<file path="config.mk">
export PLATFORM = asap7
export DESIGN_NAME = ad9231_spi_reg_reader
export DESIGN_NICKNAME = d
export VERILOG_FILES = /design/src/rtl/ad9231_spi_reg_reader.sv
export SDC_FILE = /design/constraint.sdc
export NUM_CORES = 1
export LEC_CHECK = 0
export BUFFER_PORTS_ARGS = -buffer_cell BUFx2_ASAP7_75t_R
export CORE_AREA = 1 1 10.2 10.4
export CORNER = BC
export CTS_BUF_LIST = BUFx16f_ASAP7_75t_R
export DETAILED_ROUTE_END_ITERATION = 10
export DIE_AREA = 0 0 11.2 11.4
export GPL_ROUTABILITY_DRIVEN = 0
export PLACE_DENSITY = 0.8
export RECOVER_POWER = 50
export SYNTH_ARGS = -nofsm -noshare
export SYNTH_HDL_FRONTEND = slang
export SYNTH_SLANG_ARGS = --single-unit
</file>
<file path="constraint.sdc">
# times in ps, capacitances in fF
create_clock -name clk -period 322 [get_ports clk]
set_clock_uncertainty 10 [all_clocks]
set_input_delay 64.4 -clock clk [delete_from_list [all_inputs] [get_ports clk]]
set_output_delay 64.4 -clock clk [all_outputs]
set_load 1 [all_outputs]
</file>
<file path="src/rtl/ad9231_spi_reg_reader.sv">
// AD9231 3-wire SPI single-byte read-back master: 16-bit read instruction, SDIO turnaround, 8 data bits in.
// Optional expected-value compare (rd_exp / rd_mismatch) is built only when AD9231_RD_VERIFY_EN is defined.
module ad9231_spi_reg_reader #(
   parameter int CLK_DIV  = 4,
   parameter int CS_SETUP = 2,
   parameter int CS_HOLD  = 2
) (
   input  logic        clk,
   input  logic        reset_n,
   input  logic        rd_req,
   input  logic [12:0] rd_addr,
   output logic        rd_busy,
   output logic        rd_valid,
   output logic [7:0]  rd_data,
   output logic        cs_n,
   output logic        sclk,
   output logic        sdio_o,
   output logic        sdio_oe,
   input  logic        sdio_i
`ifdef AD9231_RD_VERIFY_EN
   ,
   input  logic [7:0]  rd_exp,
   output logic        rd_mismatch
`endif
);

   localparam logic [2:0] S_IDLE  = 3'd0;
   localparam logic [2:0] S_SETUP = 3'd1;
   localparam logic [2:0] S_INSTR = 3'd2;
   localparam logic [2:0] S_DATA  = 3'd3;
   localparam logic [2:0] S_HOLD  = 3'd4;
   localparam logic [2:0] S_GAP   = 3'd5;

   localparam logic [15:0] DIV_LAST   = 16'(CLK_DIV - 1);
   localparam logic [15:0] SETUP_LAST = 16'(CS_SETUP - 1);
   localparam logic [15:0] HOLD_LAST  = 16'(CS_HOLD - 1);

   logic [2:0]  state;
   logic [15:0] cnt;
   logic [4:0]  bit_cnt;
   logic [14:0] instr_sr;
   logic [7:0]  rx_sr;
`ifdef AD9231_RD_VERIFY_EN
   logic [7:0]  exp_r;
`endif

   // instr_sr holds instruction bits 14:0; bit 15 (read flag) goes straight to sdio_o at acceptance.
   always_ff @(posedge clk or negedge reset_n) begin
      if (!reset_n) begin
         state    <= S_IDLE;
         cnt      <= '0;
         bit_cnt  <= '0;
         instr_sr <= '0;
         rx_sr    <= '0;
         cs_n     <= 1'b1;
         sclk     <= 1'b0;
         sdio_o   <= 1'b0;
         sdio_oe  <= 1'b0;
         rd_busy  <= 1'b0;
         rd_valid <= 1'b0;
         rd_data  <= '0;
`ifdef AD9231_RD_VERIFY_EN
         exp_r       <= '0;
         rd_mismatch <= 1'b0;
`endif
      end else begin
         rd_valid <= 1'b0;
         case (state)
            S_IDLE: begin
               if (rd_req) begin
                  state    <= S_SETUP;
                  cnt      <= '0;
                  bit_cnt  <= '0;
                  instr_sr <= {2'b00, rd_addr};
                  cs_n     <= 1'b0;
                  rd_busy  <= 1'b1;
                  sdio_oe  <= 1'b1;
                  sdio_o   <= 1'b1;
`ifdef AD9231_RD_VERIFY_EN
                  exp_r    <= rd_exp;
`endif
               end
            end

            S_SETUP: begin
               if (cnt == SETUP_LAST) begin
                  cnt   <= '0;
                  state <= S_INSTR;
               end else begin
                  cnt <= cnt + 16'd1;
               end
            end

            S_INSTR, S_DATA: begin
               if (cnt == DIV_LAST) begin
                  cnt <= '0;
                  if (!sclk) begin
                     sclk <= 1'b1;
                     if (state == S_DATA) rx_sr <= {rx_sr[6:0], sdio_i};
                  end else begin
                     sclk <= 1'b0;
                     if (state == S_INSTR) begin
                        // Falling edge after the 16th rise releases SDIO to the ADC.
                        if (bit_cnt == 5'd15) begin
                           bit_cnt <= '0;
                           state   <= S_DATA;
                           sdio_oe <= 1'b0;
                           sdio_o  <= 1'b0;
                        end else begin
                           bit_cnt  <= bit_cnt + 5'd1;
                           sdio_o   <= instr_sr[14];
                           instr_sr <= {instr_sr[13:0], 1'b0};
                        end
                     end else begin
                        if (bit_cnt == 5'd7) begin
                           bit_cnt <= '0;
                           state   <= S_HOLD;
                        end else begin
                           bit_cnt <= bit_cnt + 5'd1;
                        end
                     end
                  end
               end else begin
                  cnt <= cnt + 16'd1;
               end
            end

            S_HOLD: begin
               if (cnt == HOLD_LAST) begin
                  cnt      <= '0;
                  state    <= S_GAP;
                  cs_n     <= 1'b1;
                  rd_valid <= 1'b1;
                  rd_data  <= rx_sr;
`ifdef AD9231_RD_VERIFY_EN
                  rd_mismatch <= (rx_sr != exp_r);
`endif
               end else begin
                  cnt <= cnt + 16'd1;
               end
            end

            S_GAP: begin
               // Keeps CS high for at least CS_HOLD cycles before the next request can be taken.
               if (cnt == HOLD_LAST) begin
                  cnt     <= '0;
                  state   <= S_IDLE;
                  rd_busy <= 1'b0;
               end else begin
                  cnt <= cnt + 16'd1;
               end
            end

            default: state <= S_IDLE;
         endcase
      end
   end

endmodule
</file>
<file path="asap7_excerpts/config.mk">
# Excerpt of asap7/config.mk
# A value set with ?= is a default, which the design's own settings replace.
export DONT_USE_CELLS          = *x1p*_ASAP7* *xp*_ASAP7*
export DONT_USE_CELLS          += SDF* ICG*
export IO_PLACER_H             ?= M4
export IO_PLACER_V             ?= M5
export PLACE_DENSITY ?= 0.60
export MIN_ROUTING_LAYER       ?= M2
export MIN_CLK_ROUTING_LAYER   ?= M4
export MAX_ROUTING_LAYER       ?= M7
</file>
<file path="asap7_excerpts/tech.lef">
# Excerpt of asap7/lef/asap7_tech_1x_201209.lef
LAYER M2
  TYPE ROUTING ;
  DIRECTION HORIZONTAL ;
  WIDTH 0.018 ;
  PITCH 0.045 0.036 ;
END M2
LAYER M3
  TYPE ROUTING ;
  DIRECTION VERTICAL ;
  PITCH 0.036 ;
  WIDTH 0.018 ;
END M3
LAYER M4
  TYPE ROUTING ;
  DIRECTION HORIZONTAL ;
  PITCH 0.048 ;
  WIDTH 0.024 ;
END M4
LAYER M5
  TYPE ROUTING ;
  DIRECTION VERTICAL ;
  PITCH 0.048 ;
  WIDTH 0.024 ;
END M5
LAYER M6
  TYPE ROUTING ;
  DIRECTION HORIZONTAL ;
  PITCH 0.064 ;
  WIDTH 0.032 ;
END M6
LAYER M7
  TYPE ROUTING ;
  DIRECTION VERTICAL ;
  PITCH 0.064 ;
  WIDTH 0.032 ;
  TYPE ROUTING ;
  DIRECTION VERTICAL ;
END M7
# Excerpt of asap7/lef/asap7sc7p5t_28_R_1x_220121a.lef
SITE asap7sc7p5t
  CLASS CORE ;
  SIZE 0.054 BY 0.270 ;
END asap7sc7p5t
</file>
<file path="asap7_excerpts/setRC.tcl">
# Excerpt of asap7/setRC.tcl
# kohm/um and fF/um, for estimates until the routed wires are extracted.
set_layer_rc -layer M2 -resistance 4.62311E-02 -capacitance 1.84542E-01
set_layer_rc -layer M3 -resistance 3.63251E-02 -capacitance 1.53955E-01
set_layer_rc -layer M4 -resistance 2.03083E-02 -capacitance 1.89434E-01
set_layer_rc -layer M5 -resistance 1.93005E-02 -capacitance 1.71593E-01
set_layer_rc -layer M6 -resistance 1.18619E-02 -capacitance 1.76146E-01
set_layer_rc -layer M7 -resistance 1.25311E-02 -capacitance 1.47030E-01
set_wire_rc -signal -resistance 3.23151E-02 -capacitance 1.73323E-01
set_wire_rc -clock -resistance 5.13971E-02 -capacitance 1.44549E-01
</file>
<file path="asap7_excerpts/cells.lib">
/* An excerpt, not the whole library; the values are those that the flow read. Cells: for some kinds
   of gate, the type with the most instances after synthesis. Some cells of the worst setup path
   after layout are included. Delay tables are given for some arcs of that path. All files have the
   units and conditions of the first. Other cells, attributes and tables are omitted. */
/* asap7/lib/NLDM/asap7sc7p5t_AO_RVT_FF_nldm_211120.lib.gz */
library (asap7sc7p5t_AO_RVT_FF_nldm_211120) {
  delay_model : table_lookup;
  capacitive_load_unit (1,ff);
  leakage_power_unit : "1pW";
  time_unit : "1ps";
  voltage_unit : "1V";
  nom_temperature : 0;
  nom_voltage : 0.77;
  operating_conditions (PVT_0P77V_0C) {
    process : 1;
    temperature : 0;
    voltage : 0.77;
  }
  lu_table_template (delay_template_7x7_x1) {
    variable_1 : input_net_transition;
    variable_2 : total_output_net_capacitance;
  }
  cell (AO21x2_ASAP7_75t_R) {
    area : 0.10206;
    pin (Y) {
      direction : output;
      function : "(A1 * A2) + (B)";
      max_capacitance : 92.16;
      timing () {
        related_pin : "A2";
        timing_sense : positive_unate;
        timing_type : combinational;
        cell_fall (delay_template_7x7_x1) {
          index_1 ("5, 10, 20, 40, 80, 160, 320");
          index_2 ("1.44, 2.88, 5.76, 11.52, 23.04, 46.08, 92.16");
          values ( \
            "16.7343, 19.2061, 23.3113, 30.533, 44.1168, 70.8559, 124.174", \
            "18.0613, 20.5338, 24.6547, 31.8668, 45.4693, 72.2183, 125.54", \
            "21.1075, 23.5467, 27.6445, 34.8209, 48.4105, 75.1648, 128.49", \
            "25.8621, 28.4088, 32.6052, 39.9467, 53.5583, 80.3119, 133.636", \
            "32.5199, 35.1963, 39.4532, 46.8562, 60.6122, 87.4001, 140.715", \
            "41.918, 44.8302, 49.3718, 56.8789, 70.5378, 97.3706, 150.884", \
            "55.5977, 58.8653, 63.8751, 71.8558, 85.725, 112.469, 165.646" \
          );
        }
      }
    }
    pin (A1) {
      direction : input;
      capacitance : 0.619635;
    }
    pin (A2) {
      direction : input;
      capacitance : 0.635558;
    }
    pin (B) {
      direction : input;
      capacitance : 0.635811;
    }
  }
  cell (AOI21x1_ASAP7_75t_R) {
    area : 0.11664;
    leakage_power () {
      value : 80.7926;
    }
    pin (Y) {
      direction : output;
      function : "(!A1 * !B) + (!A2 * !B)";
      max_capacitance : 23.04;
    }
    pin (A1) {
      direction : input;
      capacitance : 1.23979;
    }
    pin (A2) {
      direction : input;
      capacitance : 1.08977;
    }
    pin (B) {
      direction : input;
      capacitance : 1.24162;
    }
  }
}
/* asap7/lib/NLDM/asap7sc7p5t_INVBUF_RVT_FF_nldm_220122.lib.gz */
library (asap7sc7p5t_INVBUF_RVT_FF_nldm_211120) {
  cell (INVx1_ASAP7_75t_R) {
    area : 0.04374;
    leakage_power () {
      value : 32.6162;
    }
    pin (Y) {
      direction : output;
      function : "!A";
      max_capacitance : 46.08;
    }
    pin (A) {
      direction : input;
      capacitance : 0.683716;
    }
  }
}
/* asap7/lib/NLDM/asap7sc7p5t_SIMPLE_RVT_FF_nldm_211120.lib.gz */
library (asap7sc7p5t_SIMPLE_RVT_FF_nldm_250407) {
  cell (NAND2x1_ASAP7_75t_R) {
    area : 0.08748;
    cell_leakage_power : 73.0228;
    leakage_power () {
      value : 73.0228;
    }
    pin (Y) {
      direction : output;
      function : "(!A) + (!B)";
      max_capacitance : 46.08;
    }
    pin (A) {
      direction : input;
      capacitance : 1.07898;
    }
    pin (B) {
      direction : input;
      capacitance : 1.08055;
    }
  }
  cell (OR3x1_ASAP7_75t_R) {
    area : 0.08748;
    cell_leakage_power : 72.8067;
    leakage_power () {
      value : 72.8067;
    }
    pin (Y) {
      direction : output;
      function : "(A) + (B) + (C)";
      max_capacitance : 46.08;
    }
    pin (A) {
      direction : input;
      capacitance : 0.653695;
    }
    pin (B) {
      direction : input;
      capacitance : 0.613187;
    }
    pin (C) {
      direction : input;
      capacitance : 0.646268;
    }
  }
}
/* asap7/lib/NLDM/asap7sc7p5t_SEQ_RVT_FF_nldm_220123.lib */
library (asap7sc7p5t_SEQ_RVT_FF_nldm_220123) {
  lu_table_template (delay_template_7x7) {
    variable_1 : input_net_transition;
    variable_2 : total_output_net_capacitance;
  }
  cell (DFFASRHQNx1_ASAP7_75t_R) {
    area : 0.37908;
    leakage_power () {
      value : 190.671;
    }
    pin (QN) {
      direction : output;
      function : "IQN";
      max_capacitance : 46.08;
      timing () {
        related_pin : "CLK";
        timing_sense : non_unate;
        timing_type : rising_edge;
        cell_rise (delay_template_7x7) {
          index_1 ("5, 10, 20, 40, 80, 160, 320");
          index_2 ("0.72, 1.44, 2.88, 5.76, 11.52, 23.04, 46.08");
          values ( \
            "36.9439, 40.4758, 46.3054, 55.9834, 72.4464, 103.23, 163.707", \
            "38.459, 42.001, 47.8334, 57.5094, 74.0094, 104.727, 165.441", \
            "41.1668, 44.7092, 50.5411, 60.2201, 76.7139, 107.432, 168.159", \
            "45.1073, 48.6359, 54.4694, 64.1477, 80.6348, 111.372, 172.001", \
            "50.24, 53.786, 59.6159, 69.2883, 85.7843, 116.456, 177.253", \
            "56.9003, 60.432, 66.263, 75.9417, 92.3965, 123.158, 183.723", \
            "64.9872, 68.507, 74.3301, 83.9773, 100.474, 131.281, 191.669" \
          );
        }
      }
    }
    pin (CLK) {
      direction : input;
      capacitance : 0.503152;
    }
    pin (D) {
      direction : input;
      capacitance : 0.623429;
    }
    pin (RESETN) {
      direction : input;
      capacitance : 0.802909;
    }
    pin (SETN) {
      direction : input;
      capacitance : 1.16446;
    }
    ff (IQN,IQNN) {
      clear : "!SETN";
      clocked_on : "CLK";
      next_state : "!D";
      preset : "!RESETN";
    }
  }
}
</file>
# Word-level counts from Yosys, hierarchy flattened
# Cells that the tools add are included.
dict set report op_classes {
  addsub 2
  eq_ne 20
  mux 46
  bitwise 1
  n_reduce_logical 18
}
# op n
set ops {}
lappend ops {{$mux W15} 5}
lappend ops {{$mux W16} 3}
lappend ops {{$pmux W16 S3} 1}
lappend ops {{$mux W5} 6}
lappend ops {{$pmux W15 S2} 1}
lappend ops {{$mux W3} 9}
lappend ops {{$ne A2 B2 Y1 const B} 9}
lappend ops {{$add A16 B1 Y16 const B} 1}
lappend ops {{$eq A16 B1 Y1 const B} 1}
lappend ops {{$eq A16 B2 Y1 const B} 1}
lappend ops {{$mux W1} 15}
lappend ops {{$pmux W3 S5} 1}
lappend ops {{$reduce_and A6 Y1} 2}
lappend ops {{$pmux W5 S2} 1}
lappend ops {{$pmux W1 S2} 4}
lappend ops {{$reduce_and A4 Y1} 2}
lappend ops {{$reduce_and A8 Y1} 1}
lappend ops {{$eq A3 B2 Y1 const B} 2}
lappend ops {{$eq A3 B3 Y1 const B} 2}
lappend ops {{$ne A3 B3 Y1 const B} 2}
lappend ops {{$reduce_and A2 Y1} 3}
lappend ops {{$reduce_and A3 Y1} 2}
lappend ops {{$reduce_bool A2 Y1} 3}
lappend ops {{$add A5 B1 Y5 const B} 1}
lappend ops {{other kinds (9)} 9}
dict set report totals {
  ff_bits 61
  in_bits 17
  out_inout_bits 14
  elab_cells 99
}

# Logic depth before layout (Yosys ltp)
dict set report depth {
  word_depth 6
  mapped_depth 8
  ltp_nobuf 5
}

# Least setup slack after synthesis
# No wires, ideal clock.
dict set report synth_timing {
  path_kind {reg2reg}
  from {register cnt[4]}
  to {register cnt[11]}
  setup_ps 14.8
  t_arrival_ps 191.3
  required_time_ps 297.2
  setup_slack_ps 105.9
  path_stages_with_launch 7
  path_buffers 1
  synth_period_minus_slack_ps 216.1
  path_cell_list {DFFASRHQNx1 -> OR4x1 -> OR5x1 -> OR3x1 -> BUFx6f -> OAI21x1 -> OA211x2}
}
dict set report synth_between {
  elab_chain_cells 3
  word_cells_on_any_way 6
  classes_between {add/sub: 1; eq/ne: 2; mux: 3}
}
# element line_no
set synth_lines {}
lappend synth_lines {{from (decl)} 39} ;# logic [15:0] cnt;
lappend synth_lines {{from (signal assigned)} 90} ;# cnt <= cnt + 16'd1;
lappend synth_lines {{from (signal assigned)} 124} ;# cnt <= cnt + 16'd1;
lappend synth_lines {{from (signal assigned)} 139} ;# cnt <= cnt + 16'd1;
lappend synth_lines {{$add A16 B1 Y16 (tied with other cells)} n/a}
lappend synth_lines {{$mux W16 (on tied branches)} n/a}
lappend synth_lines {{$pmux W16 S3 (*)} 68} ;# case (state)
# Mark *: on every way between the ends. The rest lies on a longest branch, timed or not.
# A chain may end at the register's enable or synchronous reset.

# Worst setup path after layout
dict set report layout_timing {
  from {register cnt[0]}
  to {register instr_sr[0]}
}
dict set report layout_between {
  elab_chain_cells 3
}
# element line_no
set layout_lines {}
lappend layout_lines {{$eq A16 B2 Y1} 95} ;# if (cnt == DIV_LAST) begin
lappend layout_lines {{$ne A2 B2 Y1 (no source line)} n/a}
lappend layout_lines {{$reduce_and A6 Y1 (no source line)} n/a}
lappend layout_lines {{to (signal assigned)} 74} ;# instr_sr <= {2'b00, rd_addr};
lappend layout_lines {{to (signal assigned)} 112} ;# instr_sr <= {instr_sr[13:0], 1'b0};
lappend layout_lines {{to (decl)} 41} ;# logic [14:0] instr_sr;
# Every way passes these cells.

# Cells and area after synthesis, for the excerpt's cell types
# lib_cell n area_um2
set synth_cells_by_type {}
lappend synth_cells_by_type {DFFASRHQNx1 61 23.124}
lappend synth_cells_by_type {INVx1 28 1.225}
lappend synth_cells_by_type {NAND2x1 26 2.274}
lappend synth_cells_by_type {AOI21x1 24 2.799}
lappend synth_cells_by_type {OR3x1 22 1.925}
lappend synth_cells_by_type {AO21x2 1 0.102}
lappend synth_cells_by_type {{other types (30)} 161 17.496}
lappend synth_cells_by_type {{all cells} 323 48.945}

# Cell delays on the worst setup path of the routed design
# With extracted wires. A load is pins plus wire; the timer also models wire resistance, so a delay can differ from the table's value at that load.
dict set report layout_path_start {
  path_kind {reg2reg}
  launch_clk_at_ps 34.7
}
# lib_cell arc edge_in_out wire_delay_in_ps in_slew_ps output_load_fF cell_delay_ps
set layout_arcs {}
lappend layout_arcs {DFFASRHQNx1 {CLK to QN} {rise to rise} 0.0 7.1 6.16 57.5}
lappend layout_arcs {NOR2x1 {A to Y} {rise to fall} 0.6 47.3 3.43 24.6}
lappend layout_arcs {AND5x1 {E to Y} {fall to fall} 0.2 29.5 4.38 33.3}
lappend layout_arcs {AO21x2 {A2 to Y} {fall to fall} 0.6 25.9 12.97 36.4}
lappend layout_arcs {NAND2x2 {A to Y} {fall to rise} 1.3 39.5 19.51 42.3}
lappend layout_arcs {AO32x1 {B1 to Y} {rise to rise} 1.3 70.7 0.67 29.0}
dict set report layout_path_end {
  t_arrival_ps 262.0
  required_time_ps 331.9
  setup_slack_ps 69.9
}

==> out/metrics.yaml <==
logic_synthesis:
  yosys.area_share.xor_xnor_pct: 2.29
  seq_area_frac_synth_pct: 47.2
  mappedNetlistArea_um2: 48.9
  syn-instance-count: 323
  synthTopCellsByArea: "DFFASRHQNx1 (47%), AOI21x1 (5.7%), NAND2x1 (4.6%), AND4x1 (4.0%), OR3x1 (3.9%)"
  post_synth_and_or_nand_nor_area_fraction_pct: 23.5
  post_synth_num_cell_types: 36
  postSynthRegisterBits: 61
  synth_comb_area_leader: "simple AND/OR/NAND/NOR gates"
  synth_warnings: 1
  synth.avg_cell_area_um2: 0.152
  post_synthesis_adder_cell_area_fraction_pct: 0
  synth_top_area_cell: "DFFASRHQNx1"
  synth.top_cell.area_share_pct: 47.2
  synth-compound-area-share_pct: 19.7
timing:
  slew-limit-headroom_pct: 55.3
  period_needed_ps: 252
  final-hold-violation-count: 0
  post-route-period-util_pct: 78.3
  final-max-slew-violation-count: 0
  rsz0062_at_grt: "no"
  setup_violations: 0
  worst-slew-pin-transition_ps: 143
  tns_ps: 0
  max_freq_mhz: 3970
clocking:
  tritoncts: "built"
  worst_setup_hold_path_clk_slew_ps: 8
  cts_root_buffer: "BUFx16f"
  clock_sink_count: 61
  cts_post_setup_buffers_inserted: 0
  tritoncts.num_buffers: 9
  ctsHoldBuffers: 0
  cts_resized: 0
  clock_insertion_delay_at_the_later_pin_of_the_skew_report_ps: 36
  cts.path.max_buffers: 2
  number_of_h_tree_levels: 3
detailed_routing:
  drt_pre_antenna_iters: 4
  routed-wl-m4_um: 91
  highest-signal-layer: "M5"
  wl_m2_um: 290
  drt_wirelength_um: 830
  route.detailed.wl_per_inst_um: 1.74
  m3RoutedLength_um: 430
  route.detailed.drc: 0
  vias_per_cell: 6.88
  dr_total_vias: 3284
  drt_iter0_drc: 124
  antenna_left: 0
placed_design:
  port_buffers: 30
  dpl.hpwl_um: 577
die:
  fp.dieH_um: 11.4
  start_util_pct: 58.4
  core_um2: 83.8
  floorplan.die_area_um2: 128
  top_level_ports: 31
  placement_row_count: 34
  dieWidth_um: 11.2
setup_path:
  critical-path-max-stage-delay_ps: 58
  biggest_fanout_along_the_worst_timing_path: 16
  worstPathCellList: "NOR2x1, AND5x1, AO21x2, NAND2x2, AO32x1"
  critical_path.top_delay_family: "simple AND/OR/NAND/NOR gates"
  worstSetupEndpointType: "flop"
  worst-setup-path-type: "flop to flop"
  timing.critical_path.slowest_stage_cell: "DFFASRHQNx1"
  worstPathArrival_ps: 262
  category_of_the_worst_setup_path_launch_point: "flop"
  worst-path-buf-inv: 0
  cp.required_ps: 332
final_layout:
  most-common-layout-cells: "DFFASRHQNx1 (61), TIEHIx1 (61), BUFx2 (31)"
  finalNetCount: 423
  drive_gt1_share_pct: 26.7
  areaGrowthSynthToFinish_pct: 16.5
  core_occupancy_in_the_finished_layout_pct: 68.1
  antenna-diode-count: 0
power_and_ir_drop:
  vdd_ir_drop_max_v: 0.00443
  total_leakage_power_nw: 31.8
  power.density_mw_per_mm2: 10400
global_route:
  groute.usage.overall_pct: 8.25
  grt-ovfl-total: 0
  grt_start_max_net_pins: 42
  number_of_global_route_vias_before_repair: 3064
  grt_first_pass_wirelength_um: 1390
hold_path:
  hp-class: "flop to flop"
job:
  cap_violations: 0
outcome:
  outcome: "complete, no violations"
## final cells by class
| class | instances | area (um^2) |
|---|---|---|
| Inverter | 28 | 1.22 |
| Tap cell | 68 | 1.98 |
| Multi-Input combinational cell | 210 | 22.2 |
| Timing Repair Buffer | 35 | 2.61 |
| Sequential cell | 61 | 23.1 |
| Clock buffer | 9 | 2.89 |
| Clock inverter | 5 | 0.277 |
| Tie cell | 61 | 2.67 |
| Fill cell | 439 | 26.8 |
## cells by family after synthesis
kind of cell	count (synthesis)
buf+inv	51
other cells	1
flops	61
compound gates	82
simple gates	121
xor+xnor	7
## power by group
| group | total [mW] | internal (mW) | switching [mW] |
|---|---|---|---|
| logic | 0.0206 | 0.00512 | 0.0155 |
| clock network | 0.385 | 0.257 | 0.128 |
| registers | 0.188 | 0.188 | 0 |
## state kept, by name, indices dropped and copies added, names as in the netlist, 3 cells and up
signal and flops:
bit_cnt 5, cnt 16, instr_sr 15, rd_data 8, rx_sr 8, state 3
## synthesized netlist by cell type (all sizes together)
| cell | number |
|---|---|
| AND2 | 17 |
| AND3 | 13 |
| AND4 | 20 |
| AND5 | 3 |
| AO21 | 7 |
| AO221 | 3 |
| AO31 | 1 |
| AO32 | 5 |
| AOI21 | 24 |
| AOI22 | 2 |
| BUF | 23 |
| DFFASRHQN | 61 |
| INV | 28 |
| NAND2 | 27 |
| NOR2 | 7 |
| OA21 | 10 |
| OA211 | 15 |
| OA31 | 1 |
| OAI21 | 13 |
| OAI22 | 1 |
| OR2 | 6 |
| OR3 | 22 |
| OR4 | 4 |
| OR5 | 2 |
| TIEHI | 1 |
| XNOR2 | 5 |
| XOR2 | 2 |
## metal layers
metal / vias up / track usage [%]
M1: 1239 / -
M2: 1828 / 19.0
M3: 198 / 16.4
M4: 19 / 2.92
M5: 0 / 2.26
M6: 0 / 0
M7: - / 0
## through the flow
stage	power (mW)	hold WS, ps	std cells	setup slack, ps	area, um^2
2_1_floorplan	0.201	27.2	383	106	51.6
3_3_place_gp	0.212	28.3	463	78.9	53.9
3_5_place_dp	0.212	28.7	463	75.0	53.9
4_1_cts	0.597	29.2	477	71.7	57.0
5_1_grt	0.607	30.0	477	64.0	57.0
6_report	0.594	28.9	477	69.9	57.0
## path summary, 6_finish.rpt
check,to,slack (ps),cells past startpoint,startpoint
min in group asynchronous,bit_cnt[1],38,1,reset_n
max,instr_sr[0],70,5,cnt[0]
max in group asynchronous,instr_sr[5],183,2,reset_n
max reg2reg,instr_sr[0],70,5,cnt[0]
min reg2reg,instr_sr[13],29,1,instr_sr[13]
min,instr_sr[13],29,1,instr_sr[13]
No activity file was read; power rests on OpenSTA's default activity.
